**src/rtl/i2c_slave.sv**
```systemverilog
// i2c_slave: I2C target with byte register file; optional pointer auto-increment via I2C_SLAVE_AUTO_INC_EN
module i2c_slave #(
   parameter logic [6:0] DEV_ADDR = 7'h50,
   parameter int         NUM_REGS = 16
) (
   input  logic       clk,
   input  logic       rst,
   input  logic       SCL_in,
   input  logic       SDA_in,
   output logic       SDA_out,
   output logic [7:0] Data_out,
   output logic [7:0] Data_addr,
   output logic       Data_valid,
   output logic       busy
);
   localparam int AW = NUM_REGS > 1 ? $clog2(NUM_REGS) : 1;
   typedef enum logic [3:0] {IDLE, DEV, ACK_DEV, REG, ACK_REG, WR, ACK_WR, RD, RD_ACK, WAIT} state_t;
   state_t     state;
   logic [2:0] scl_s, sda_s, cnt;
   logic [7:0] shreg, rd_sh, ptr, ptr_inc, byte_in, cur;
   logic       ph, scl_rise, scl_fall, start, stop;
   logic [7:0] regs [NUM_REGS];
   assign scl_rise = scl_s[1] & ~scl_s[2];
   assign scl_fall = ~scl_s[1] & scl_s[2];
   assign start    = scl_s[1] & scl_s[2] & ~sda_s[1] & sda_s[2];
   assign stop     = scl_s[1] & scl_s[2] & sda_s[1] & ~sda_s[2];
   assign byte_in  = {shreg[6:0], sda_s[1]};
   assign cur      = regs[ptr[AW-1:0]];
`ifdef I2C_SLAVE_AUTO_INC_EN
   assign ptr_inc  = (ptr == 8'(NUM_REGS - 1)) ? 8'd0 : ptr + 8'd1;
`else
   assign ptr_inc  = ptr;
`endif
   // two-flop synchronizers plus one history flop for edge detection
   always_ff @(posedge clk or negedge rst)
      if (!rst) begin
         scl_s <= '1;
         sda_s <= '1;
      end else begin
         scl_s <= {scl_s[1:0], SCL_in};
         sda_s <= {sda_s[1:0], SDA_in};
      end
   // protocol FSM: bits sampled on SCL rise, SDA drive changed on SCL fall
   always_ff @(posedge clk or negedge rst)
      if (!rst) begin
         state      <= IDLE;
         cnt        <= '0;
         ph         <= 1'b0;
         shreg      <= '0;
         rd_sh      <= '0;
         ptr        <= '0;
         SDA_out    <= 1'b1;
         Data_out   <= '0;
         Data_addr  <= '0;
         Data_valid <= 1'b0;
         busy       <= 1'b0;
         regs       <= '{default: '0};
      end else begin
         Data_valid <= 1'b0;
         if (stop) begin
            state   <= IDLE;
            SDA_out <= 1'b1;
            busy    <= 1'b0;
            cnt     <= '0;
         end else if (start) begin
            state   <= DEV;
            SDA_out <= 1'b1;
            cnt     <= '0;
         end else if (scl_rise) begin
            case (state)
               DEV, REG, WR: begin
                  shreg <= byte_in;
                  cnt   <= cnt + 3'd1;
                  if (cnt == 3'd7) begin
                     ph    <= 1'b0;
                     state <= state == DEV ? ACK_DEV : state == REG ? ACK_REG : ACK_WR;
                     if (state == WR) begin
                        regs[ptr[AW-1:0]] <= byte_in;
                        Data_out          <= byte_in;
                        Data_addr         <= ptr;
                        Data_valid        <= 1'b1;
                     end
                  end
               end
               RD_ACK:
                  if (sda_s[1]) state <= WAIT;
                  else begin
                     ph  <= 1'b1;
                     ptr <= ptr_inc;
                  end
               default: ;
            endcase
         end else if (scl_fall) begin
            case (state)
               ACK_DEV:
                  if (!ph) begin
                     if (shreg[7:1] == DEV_ADDR) begin
                        SDA_out <= 1'b0;
                        busy    <= 1'b1;
                        ph      <= 1'b1;
                     end else state <= WAIT;
                  end else if (shreg[0]) begin
                     state   <= RD;
                     SDA_out <= cur[7];
                     rd_sh   <= {cur[6:0], 1'b0};
                     cnt     <= '0;
                  end else begin
                     state   <= REG;
                     SDA_out <= 1'b1;
                  end
               ACK_REG:
                  if (!ph) begin
                     if ({1'b0, shreg} < 9'(NUM_REGS)) begin
                        ptr     <= shreg;
                        SDA_out <= 1'b0;
                        ph      <= 1'b1;
                     end else state <= WAIT;
                  end else begin
                     state   <= WR;
                     SDA_out <= 1'b1;
                  end
               ACK_WR:
                  if (!ph) begin
                     SDA_out <= 1'b0;
                     ph      <= 1'b1;
                  end else begin
                     state   <= WR;
                     SDA_out <= 1'b1;
                     ptr     <= ptr_inc;
                  end
               RD: begin
                  cnt <= cnt + 3'd1;
                  if (cnt == 3'd7) begin
                     SDA_out <= 1'b1;
                     ph      <= 1'b0;
                     state   <= RD_ACK;
                  end else begin
                     SDA_out <= rd_sh[7];
                     rd_sh   <= {rd_sh[6:0], 1'b0};
                  end
               end
               RD_ACK:
                  if (ph) begin
                     state   <= RD;
                     SDA_out <= cur[7];
                     rd_sh   <= {cur[6:0], 1'b0};
                     cnt     <= '0;
                  end
               default: ;
            endcase
         end
      end
endmodule

```
**config.mk**
```make
export PLATFORM = ihp-sg13g2
export DESIGN_NAME = i2c_slave
export DESIGN_NICKNAME = d
export VERILOG_FILES = /design/src/rtl/i2c_slave.sv
export SDC_FILE = /design/constraint.sdc
export NUM_CORES = 1
export LEC_CHECK = 0
export BUFFER_PORTS_ARGS = -buffer_cell sg13g2_buf_2
export CORE_ASPECT_RATIO = 1.75
export CORE_MARGIN = 25
export CORE_UTILIZATION = 60
export CTS_CLUSTER_SIZE = 8
export DETAILED_ROUTE_END_ITERATION = 6
export GPL_TIMING_DRIVEN = 0
export PLACE_DENSITY = 0.81
export SLEW_MARGIN = 5
export SYNTH_ARGS = -nofsm -noshare
export SYNTH_HDL_FRONTEND = slang
export SYNTH_SLANG_ARGS = --single-unit
export TNS_END_PERCENT = 20
```
**constraint.sdc**
```tcl
create_clock -name clk -period 1.55 [get_ports clk]
set_input_delay 0.0775 -clock clk [delete_from_list [all_inputs] [get_ports clk]]
set_output_delay 0.0775 -clock clk [all_outputs]
set_load 0.1 [all_outputs]
```
# Yosys cells after proc, flatten, opt, wreduce, memory -nomap -nowiden
# Cells that the tools add are included.
word_totals:
  ff_bits: 185
  latchBits: 0
  ram_bits: 0
  mem_bits_ro: 0
  in_bits: 4
  mem_count: 0
op_classes:
  addsub: 1
  mul: 0
  div: 0
  n_lt_le_gt_ge: 3
  n_eq_ne: 34
  n_shift: 0
  mux: 79
  bitwise_logic: 16
  n_reduce_logical: 22
op_table:
  columns: ["op", "count"]
  rows:
  - ["$bwmux W128", 1]
  - ["$mux W8", 12]
  - ["$mux W4", 13]
  - ["$ne A5 B5 Y1 const B", 9]
  - ["$mux W1", 33]
  - ["$bmux W8 S4", 1]
  - ["$demux W8 S4", 1]
  - ["$mux W3", 10]
  - ["$reduce_and A6 Y1", 5]
  - ["$pmux W8 S3", 1]
  - ["$pmux W4 S5", 1]
  - ["$eq A4 B3 Y1 const B", 4]
  - ["$ne A6 B6 Y1 const B", 2]
  - ["$reduce_and A10 Y1", 1]
  - ["$pmux W3 S3", 1]
  - ["$reduce_and A9 Y1", 1]
  - ["$eq A4 B2 Y1 const B", 2]
  - ["$lt A8 B5 Y1 const B", 1]
  - ["$ne A2 B2 Y1 const B", 4]
  - ["$not A1 Y1", 8]
  - ["$pmux W4 S2", 1]
  - ["$reduce_bool A2 Y1", 4]
  - ["$reduce_bool A8 Y1", 1]
  - ["$and A1 B1 Y1", 7]
  - ["other kinds (27)", 31]

# Longest topological paths before layout
# Gate-level depths: netlist of the first run.
logic_depth:
  depth_word: 11
  depth_mapped: 10
  mapped_depth_nobuf: 6

# Worst setup path before layout of the first run
# OpenSTA, ideal clock, no wires.
synth_path:
  path_type: "register to register"
  startpoint: "register scl_s[1]"
  endpoint: "register regs[6] (netlist bit)"
  arrival_ns: 1.218
  required_ns: 1.428
  setup_slack_ns: 0.209
  path_stages_with_launch: 10
  path_buffers: 4
  period_less_slack_ns: 1.341
  path_cell_list: "dfrbpq_1 > buf_4 > nand2b_1 > buf_2 > or4_1 > buf_4 > or3_1 > nor2_1 > buf_8 > mux2_1"
synth_via:
  elab_chain_len: 5
synth_lines:
  columns: ["item", "line_no", "source"]
  rows:
  - ["start: declaration", "19", "logic [2:0] scl_s, sda_s, cnt;"]
  - ["start signal: assignment", "40", "scl_s <= {scl_s[1:0], SCL_in};"]
  - ["$and A1 B1 Y1", "25, 26", null]
  - ["$and A1 B1 Y1 (on tied branches) (2 in series)", "26, 25", null]
  - ["$not A1 Y1 (no line)", null, null]
  - ["$reduce_and A6 Y1 (no line) *", null, null]
  - ["end signal: indexed assignment", "78", "regs[ptr[AW-1:0]] <= byte_in;"]
  - ["end: declaration", "22", "logic [7:0] regs [NUM_REGS];"]
# Mark *: on every way between the ends. The rest lies on a longest branch, timed or not.
# A chain may end at the register's enable or synchronous reset.

# Worst setup path in the final report of the first run
layout_path:
  startpoint: "register ptr[2]"
  endpoint: "register regs[29] (netlist bit)"
layout_via:
  elab_chain_len: 6
layout_lines:
  columns: ["item", "line_no", "source"]
  rows:
  - ["start: declaration", "20", "logic [7:0] shreg, rd_sh, ptr, ptr_inc, byte_in, cur;"]
  - ["start signal: assignment", "89", "ptr <= ptr_inc;"]
  - ["start signal: assignment", "114", "ptr <= shreg;"]
  - ["start signal: assignment", "129", "ptr <= ptr_inc;"]
  - ["$not A4 Y5 (implied by the code) *", "78", null]
  - ["$ge A5 B5 Y1 (implied by the code) or $lt A5 B1 Y1 (tied branches)", "78", null]
  - ["$logic_and A1 B1 Y1 (implied by the code)", "78", null]
  - ["$mux W8 (implied by the code)", "78", null]
  - ["$demux W8 S4 *", "78", null]
  - ["$bwmux W128 *", "78", null]
# Marked as above.

==> results of run 1 <==
[kinds of logic after synthesis]
| logic type | synth area share, % |
|---|---|
| multiplexers | 25.5 |
| AO/OA/AOI/OAI | 4.56 |
| XOR/XNOR | 0.183 |
| AND/OR/NAND/NOR | 8.16 |
| flip-flops | 56.7 |
| buffers and inverters | 4.92 |
[critical path: stages (launching register included)]
cell and delay [ns]:
dfrbpq_1 0.17, buf_1 0.11, buf_1 0.18, buf_2 0.26, nand2_1 0.22, nand2b_1 0.16
buf_4 0.12, buf_8 0.10, mux2_1 0.14
[cells in the final DEF, fill, tap and decap left out]
| cell type | instances |
|---|---|
| buf_8 | 59 |
| nand3_1 | 9 |
| nor2_1 | 16 |
| and3_1 | 2 |
| nor2_2 | 3 |
| a221oi_1 | 5 |
| buf_2 | 42 |
| nand2_1 | 49 |
| nand2b_1 | 13 |
| dlygate4sd3_1 | 2 |
| nor4_1 | 7 |
| a21o_1 | 2 |
| or4_1 | 1 |
| mux4_1 | 37 |
| nor3_2 | 5 |
| a21oi_1 | 11 |
| o21ai_1 | 49 |
| nand2_2 | 4 |
| a21oi_2 | 2 |
| buf_4 | 19 |
| dfrbpq_1 | 180 |
| buf_1 | 100 |
| inv_2 | 1 |
| xnor2_1 | 2 |
| nor2b_2 | 4 |
| inv_1 | 21 |
| nand4_1 | 3 |
| buf_16 | 16 |
| and2_1 | 7 |
| nand3b_1 | 2 |
| a22oi_1 | 6 |
| nor3_1 | 3 |
| and4_2 | 1 |
| or2_1 | 3 |
| or3_1 | 3 |
| mux2_1 | 146 |
| nand2b_2 | 3 |
| dfrbpq_2 | 4 |
| nor2b_1 | 9 |
[metal layers]
metal | up-vias | track usage, % | share of wire (%)
Metal3 | 422 | 12.7 | 35
Metal2 | 3238 | 28.4 | 54
Metal5 | - | 0 | 0.0085
Metal4 | 4 | 1.69 | 10
Metal1 | 2956 | - | -
[timing repair]
action,4_1_cts,5_1_grt
pin swaps,4,11
setup buffers,16,10
hold buffers,2,0
endpoints found under the hold margin,2,0
gates resized for setup,49,49
setup endpoints to repair,158,140
[power by group through the flow]
stage | registers, W | clock network [W] | logic (W)
floorplan | 0.00685 | 0 | 0.00197
global placement | 0.00689 | 0 | 0.00248
detailed placement | 0.00688 | 0 | 0.00274
CTS | 0.00682 | 0.00456 | 0.00282
global route | 0.00686 | 0.00477 | 0.00321
finish | 0.00685 | 0.00460 | 0.00308
[path summary, 6_finish.rpt]
check	to	slack [ns]	cells past startpoint
worst min-delay path	sda_s[0]	0.18	3
worst max register to register	regs[29]	-0.05	8
min in group asynchronous	shreg[2]	0.23	3
worst max-delay path	regs[29]	-0.05	8
max in group asynchronous	regs[87]	0.68	5
worst min register to register	scl_s[1]	0.20	0
[sequential cells by signal, summed over array words and instances (netlist names), 3 cells and up]
| signal | flops |
|---|---|
| Data_out | 8 |
| regs | 128 |
| sda_s | 3 |
| shreg | 8 |
| ptr | 8 |
| scl_s | 3 |
| rd_sh | 7 |
| cnt | 3 |
| Data_addr | 8 |
| state | 4 |
[layout make-up]
cell class	count	area (um^2)	area share, %
Multi-Input combinational cell	407	6180	32.8
Buffer	64	744	3.95
Clock inverter	8	43.5	0.231
Sequential cell	184	9020	47.9
Inverter	14	78.0	0.414
Clock buffer	49	1500	7.98
Timing Repair Buffer	125	1280	6.81
[stage by stage]
stage	total power (W)	setup TNS, ns
6_report	0.0145	-0.243
3_3_place_gp	0.00938	-148.23
4_1_cts	0.0142	-0.0333
5_1_grt	0.0148	-1.49
3_5_place_dp	0.00962	-36.17
2_1_floorplan	0.00881	0
==> summary.txt, run 1 <==
Outcome
  • Outcome: finished with violations
  • Failing checks: fanout limit, setup timing

Place
  • DP Cell Count: 774
  • Number of port buffers: 22
  • Final HPWL DP: 24400 um
  • Place WS: -0.417 ns
  • Area after DPL: 16700 um^2
  • Routability cong.: 0.461

STA
  • Final slew viol count: 0
  • Final Setup Violations: 7
  • RSZ-0062 raised after global routing: yes
  • Minimum clock period: 1.60 ns
  • Worst clock skew: 0.00761 ns
  • Final hold violation count: 0
  • Fmax achieved: 627 MHz
  • Final worst-path cycle share: 103%
  • Worst-Margin Slew: 0.450 ns
  • Setup ws final: -0.0461 ns
  • Hold slack: 0.183 ns
  • Max-fanout violation count: 1
  • Rel. slew slack: 82.0%

Drt
  • Pre-antenna DRT Iters: 4
  • Metal2 wire length: 19300 um
  • Routed length on Metal4: 3590 um
  • Routed wire length: 35400 um
  • Vias per cell: 7.78
  • Metal3 wire len: 12500 um
  • Vias post-DR: 6620
  • DRT antenna net count: 0
  • WL per Instance: 41.6 um
  • Initial DRC count: 717
  • DRC: 0

Critical path
  • Critical Path AT: 1.84 ns
  • CP Launch Type: register
  • Setup crit end kind: register
  • Worst-path maximum fanout: 8
  • Req. time, crit path: 1.80 ns
  • Crit Path Class: reg2reg
  • CP Launch Point: ptr[2]
  • Origin of the critical flop-to-flop path: ptr[2]

Layout
  • ANT cells: 0
  • Fillers: 942
  • Design Area, Final: 18900 um^2
  • Synthesis-to-layout area growth: 18.5%
  • Final net count: 849
  • Final Util: 72.8%
  • Fin cells: 851
  • Share of cells above drive strength 1: 19.2%

Power
  • Sw Pwr: 0.00325 W
  • Switching fraction of total power: 22.4%
  • Sequential share of power: 47.1%
  • Peak VDD IR: 10.6 mV
  • Clock Power Share: 31.7%
  • Logic pwr share: 21.2%
  • LEAKAGE: 612 nW
  • Internal power: 0.0113 W
  • Pwr dens: 770 nW/um^2

Synth
  • Register area share after synthesis: 56.7%
  • Synth warn: 1
  • Netlist cell types: 32
  • Syn_area_per_cell: 23.7 um^2
  • Syn Std Cell Area: 15900 um^2
  • Count leader, synth: dfrbpq_1
  • Synth top area cells: dfrbpq_1, mux2_1, mux4_1
  • Cells after synthesis: 672
  • Top-area cell type share of the netlist area: 56.7%
  • Most frequent cells after synthesis: dfrbpq_1, mux2_1, nand2_1
  • Post-Syn Nets: 676
  • Synth area leader: dfrbpq_1
  • #FFs+latches synth: 184
  • Top_reg_cell synth: dfrbpq_1

Clock tree
  • Clk Latency, worst-skew pair: 0.37 ns
  • Clock root cell: buf_8
  • CTS clk-pin slew, worst paths: 0.03 ns
  • Htree depth: 5
  • Clock tree sinks: 184
  • Max Root-Sink Buffers: 3
  • Cts bufs inserted: 49
  • TritonCTS clock tree: built

GRT
  • Vias in the first global route: 6455
  • Largest net degree at the start of global routing: 17
  • Antenna violations before repair: 0
  • First-pass GRT wire length: 51700 um
  • Total grt overflow: 0
  • Tot GR Track Use: 10.2%

Die
  • # IOs: 23
  • Die Span X: 173 um
  • Core area: 25900 um^2
  • Tapcells: 0
  • Die ar.: 45900 um^2
  • Die span in y: 265 um
  • FP Rows: 56
  • Starting Density: 61.4%

Worst hold path
  • Worst Min Path Start: SDA_in
  • HP Class: in2reg

Flow run
  • Max cap viols: 0
Power figures use the tool's default switching activity.
==> inputs of run 2 (changes only) <==
CORE_UTILIZATION = 55   (was 60)
PLACE_DENSITY = 0.78   (was 0.81)
clock period = 1.45 ns   (was 1.55 ns; I/O delays follow)
==> run 2 against run 1 <==
The run still ends with fanout limit, setup timing unresolved. First-iteration DRC count increased by 0.56%. Register-to-register slack got worse by 0.08 ns. Die area increased by 6.9%. Sequential share of layout area decreased by 1.3 points. Largest cell class unchanged. Highest routed layer unchanged.
==> summary.txt, run 2 (synthesis results as in run 1) <==
Outcome
  • Outcome: finished with violations
  • Failing checks: fanout limit, setup timing

GRT
  • Tot GR Track Use: 10.1%
  • First-pass GRT wire length: 53700 um
  • Total grt overflow: 0
  • Largest net degree at the start of global routing: 17
  • Antenna violations before repair: 0
  • Vias in the first global route: 6616

Critical path
  • Delay of the slowest critical-path stage: 0.21 ns
  • Critical-path top delay cell: or4_1
  • Setup crit end kind: register
  • Critical Path AT: 1.82 ns
  • Worst-path maximum fanout: 8
  • CP Launch Type: register
  • Critical R2R Capture: regs[93]
  • R2R depth: 11
  • Req. time, crit path: 1.70 ns
  • Crit-path cells: buf_8, nand2b_2, buf_8, or4_1, buf_8, nor3_2, buf_2, nand2_2, buf_8, buf_16, mux2_1
  • CP most frequent cell: buf_8
  • Flop2flop setup slack: -0.13 ns
  • Crit Path Class: reg2reg
  • Origin of the critical flop-to-flop path: scl_s[1]

Die
  • Tapcells: 0
  • Die span in y: 275 um
  • Core area: 28500 um^2
  • # IOs: 23
  • Starting Density: 55.9%
  • Die Span X: 179 um
  • Die ar.: 49100 um^2
  • FP Rows: 59

Power
  • Final Power: 0.0156 W
  • Pwr dens: 807 nW/um^2
  • LEAKAGE: 760 nW
  • Peak VDD IR: 31.0 mV

Drt
  • DRC: 0
  • WL per Instance: 43.5 um
  • Vias per cell: 7.96
  • Initial DRC count: 721
  • Vias post-DR: 6890
  • Pre-antenna DRT Iters: 5
  • DRT antenna net count: 0
  • Routed wire length: 37700 um

STA
  • Worst clock skew: 0.0104 ns
  • Max-fanout violation count: 1
  • Worst-Margin Slew: 0.418 ns
  • Final hold violation count: 0
  • Final slew viol count: 0
  • Fmax achieved: 634 MHz
  • Minimum clock period: 1.58 ns
  • Final worst-path cycle share: 109%
  • Setup ws final: -0.128 ns
  • RSZ-0062 raised after global routing: yes
  • Rel. slew slack: 83.3%
  • Final Setup Violations: 132

Clock tree
  • CTS clk-pin slew, worst paths: 0.03 ns
  • Clock root cell: buf_8
  • Clk Latency, worst-skew pair: 0.37 ns
  • Htree depth: 5
  • Cts bufs inserted: 49
  • TritonCTS clock tree: built
  • Clock tree sinks: 184
  • Max Root-Sink Buffers: 3

Place
  • Final HPWL DP: 25700 um
  • Place WS: -0.561 ns
  • Routability cong.: 0.492
  • Number of port buffers: 22

Worst hold path
  • Hold depth: 0
  • Worst Min Path Start: scl_s[0]
  • Hold Path Sink: scl_s[1]
  • HP Class: reg2reg

Layout
  • Synthesis-to-layout area growth: 21.9%
  • Most frequent cells in the layout: dfrbpq_1, mux2_1, buf_1, buf_8, o21ai_1
  • ANT cells: 0
  • Max reg flops: 128
  • Final net count: 864
  • Share of cells above drive strength 1: 21.0%
  • Reg with most FFs: regs
  • Most common cell after layout, fill and taps aside: dfrbpq_1
  • Fillers: 1075

Flow run
  • Max cap viols: 0
run 2: cell types whose count changed in the layout (fill, tap and decap cells not counted), sizes merged:
cell,previous run,this run
buf,236,251
run 2: timing repair:
action / 4_1_cts / 5_1_grt
setup buffers: 27 / 12
gates resized for setup: 98 / 40
hold endpoints to repair: 2 / 0
gates cloned: 0 / 0
hold buffers: 2 / 0
pin swaps: 7 / 7
endpoints found under the setup margin: 168 / 164
run 2: layer usage:
| metal | wire length [um] | GRT usage (%) | vias to the layer above |
|---|---|---|---|
| Metal3 | 12900 | 11.8 | 480 |
| Metal4 | 4810 | 2.41 | 6 |
| Metal5 | 7 | 0 | - |
| Metal1 | - | - | 2982 |
| Metal2 | 19900 | 28.0 | 3422 |
run 2: worst max path at each step:
stage                     startpoint  endpoint  slack, ns  cells after the start
after global routing        state[1]  regs[93]      -0.19                     10
final                       scl_s[1]  regs[93]      -0.13                     11
after CTS                   scl_s[1]  regs[19]      -0.13                      9
after global placement           rst  regs[89]      -0.98                      1
after floorplan             scl_s[1]   regs[6]       0.11                      9
after detailed placement    scl_s[2]  regs[57]      -0.56                     12
run 2: per-stage QoR:
step | area (um^2) | hold slack [ns] | util (%) | std cells | TNS (ns)
2_1_floorplan | 15900 | 0.123 | - | 672 | 0
3_3_place_gp | 16100 | 0.187 | 56.6 | 694 | -174.04
3_5_place_dp | 16700 | 0.184 | 58.6 | 774 | -62.41
4_1_cts | 19100 | 0.164 | 67.2 | 858 | -8.42
5_1_grt | 19400 | 0.174 | 68.1 | 866 | -17.20
6_report | 19400 | 0.187 | 68.1 | 866 | -9.96
run 2: where the power goes:
group / internal, W / switching, W
combinational: 0.00161 / 0.00175
clock: 0.00329 / 0.00167
sequential: 0.00720 / 0.000123
run 2: layout make-up:
class | count | area, um^2 | area share [%]
Buffer | 63 | 815 | 4.20
Clock buffer | 49 | 1500 | 7.76
Clock inverter | 8 | 43.5 | 0.225
Inverter | 14 | 76.2 | 0.393
Multi-Input combinational cell | 407 | 6200 | 32.0
Sequential cell | 184 | 9030 | 46.6
Timing Repair Buffer | 141 | 1720 | 8.87
run 2: critical path, delay by kind of cell, from the launching register on:
family / cells / cell delay, ns
buffers and inverters: 6 / 0.60
DFF: 1 / 0.19
muxes: 1 / 0.13
and+or+nand+nor: 4 / 0.53
==> inputs of run 3 (changes only) <==
PLACE_DENSITY = default   (was 0.78)
PLACE_DENSITY_LB_ADDON = 0.12   (was default)
==> run 3 against run 2 <==
The run still ends with fanout limit, setup timing unresolved. Fmax down 2.0%. Cell area down 0.31%. Routed wire length down 4.2%. Non-clock buffer count down 4. Register-to-register slack worse by 0.03 ns. Clock-buffer cell count unchanged. Critical path depth unchanged. Highest routed layer unchanged. Power down 0.99%. Sequential power about the same. Die area unchanged. First-iteration DRC count down 33%.
==> summary.txt, run 3 (synthesis results as in run 1) <==
GRT
  • First-pass GRT wire length: 52500 um
  • Total grt overflow: 0
  • Antenna violations before repair: 0
  • Largest net degree at the start of global routing: 17
  • Tot GR Track Use: 9.83%
  • Vias in the first global route: 6592

Drt
  • DRT antenna net count: 0
  • Routed length on Metal4: 3200 um
  • Vias per cell: 7.46
  • Vias post-DR: 6429
  • Routed wire length: 36100 um
  • Pre-antenna DRT Iters: 4
  • Metal3 wire len: 12900 um
  • DRC: 0
  • Metal2 wire length: 19900 um
  • Initial DRC count: 486
  • WL per Instance: 41.9 um

STA
  • Minimum clock period: 1.61 ns
  • Hold slack: 0.173 ns
  • Max-fanout violation count: 1
  • Rel. slew slack: 84.0%
  • Final hold violation count: 0
  • RSZ-0062 raised after global routing: yes
  • Final slew viol count: 0
  • Setup ws final: -0.161 ns
  • Accumulated negative setup slack: -11.14 ns
  • Fmax achieved: 621 MHz
  • Worst-Margin Slew: 0.400 ns
  • Worst clock skew: 0.00623 ns
  • Final Setup Violations: 131
  • Final worst-path cycle share: 111%

Power
  • LEAKAGE: 741 nW
  • Switching fraction of total power: 22.0%
  • Internal power: 0.0121 W
  • Logic pwr share: 21.1%
  • Clock Power Share: 31.8%
  • Sw Pwr: 0.00340 W
  • Peak VDD IR: 8.67 mV
  • Sequential share of power: 47.2%
  • Pwr dens: 801 nW/um^2

Outcome
  • Outcome: finished with violations
  • Failing checks: fanout limit, setup timing

Critical path
  • Crit-path cells: buf_4, nand2b_1, buf_4, or4_1, buf_8, nor3_2, buf_2, nand2_2, buf_8, buf_16, mux2_1
  • Setup crit end kind: register
  • CP Launch Type: register
  • Worst-path maximum fanout: 8
  • Critical-path top delay cell: or4_1
  • Req. time, crit path: 1.70 ns
  • Critical Path AT: 1.86 ns
  • Crit Path Class: reg2reg
  • Delay of the slowest critical-path stage: 0.25 ns

Clock tree
  • Max Root-Sink Buffers: 3
  • CTS clk-pin slew, worst paths: 0.03 ns
  • Clk Latency, worst-skew pair: 0.37 ns
  • TritonCTS clock tree: built
  • Htree depth: 5
  • Clock root cell: buf_8
  • Cts bufs inserted: 49
  • Clock tree sinks: 184

Die
  • Die ar.: 49100 um^2
  • # IOs: 23
  • Starting Density: 55.9%
  • Core area: 28500 um^2
  • Die span in y: 275 um
  • Die Span X: 179 um
  • FP Rows: 59
  • Tapcells: 0

Place
  • Place WS: -0.538 ns
  • Number of port buffers: 22
  • Routability cong.: 0.484
  • Final HPWL DP: 26000 um
  • Area after DPL: 16700 um^2

Layout
  • Fillers: 1193
  • ANT cells: 0
  • Share of cells above drive strength 1: 20.6%
  • Reg with most FFs: regs
  • Synthesis-to-layout area growth: 21.5%
  • Most common cell after layout, fill and taps aside: dfrbpq_1
  • Final net count: 860
  • Design Area, Final: 19300 um^2
  • Max reg flops: 128
  • Most frequent cells in the layout: dfrbpq_1, mux2_1, buf_1, buf_8, o21ai_1

Flow run
  • Max cap viols: 0

Worst hold path
  • HP Class: in2reg
-- run 3: stage by stage --
stage / cells / util, % / power, W
finish: 862 / 67.9 / 0.0155
detailed placement: 775 / 58.6 / 0.0103
global route: 862 / 67.9 / 0.0159
CTS: 855 / 67.0 / 0.0153
floorplan: 672 / - / 0.00942
global placement: 694 / 56.6 / 0.0101
-- run 3: layout make-up --
class,instances,area [um^2],share of cell area [%]
inverter,14,78.0,0.404
clock inverter,8,43.5,0.225
multi-input combinational,407,6200,32.1
buffer,65,867,4.49
sequential,184,9020,46.7
timing repair buffer,135,1620,8.37
clock buffer,49,1500,7.78
-- run 3: final timing paths --
check	start	endpoint	slack, ns	cells past startpoint
hold reg to reg	sda_s[0]	sda_s[1]	0.20	0
min in group asynchronous	rst	regs[86]	0.28	3
hold / removal	SCL_in	scl_s[0]	0.17	3
max in group asynchronous	rst	Data_addr[7]	0.40	6
setup / recovery	state[1]	regs[63]	-0.16	11
setup reg to reg	state[1]	regs[63]	-0.16	11
-- run 3: what timing repair did --
item,CTS,global route
resized for setup,104,35
endpoints found under the setup margin,173,163
hold endpoints to repair,2,0
hold buffers,2,0
cloned,0,0
setup buffers,22,9
pin swaps,5,8
-- run 3: critical path, delay by kind of cell, from the launching register on --
kind / cells / cell delay [ns]
buffers and inverters: 6 / 0.62
muxes: 1 / 0.13
and+or+nand+nor: 4 / 0.57
DFF: 1 / 0.17
-- run 3: power by group through the flow --
stage | clock network [W] | registers, W | logic [W]
CTS | 0.00491 | 0.00730 | 0.00311
detailed placement | 0 | 0.00735 | 0.00298
global placement | 0 | 0.00738 | 0.00271
global route | 0.00514 | 0.00732 | 0.00345
floorplan | 0 | 0.00732 | 0.00210
finish | 0.00492 | 0.00730 | 0.00326
-- run 3: metal layers --
layer   up-vias  GRT usage [%]  part of all wire, %
Metal1     2970              -                    -
Metal2     3154           26.5                   55
Metal3      301           12.4                   36
Metal4        4           2.04                  8.9
Metal5        -              0                0.072
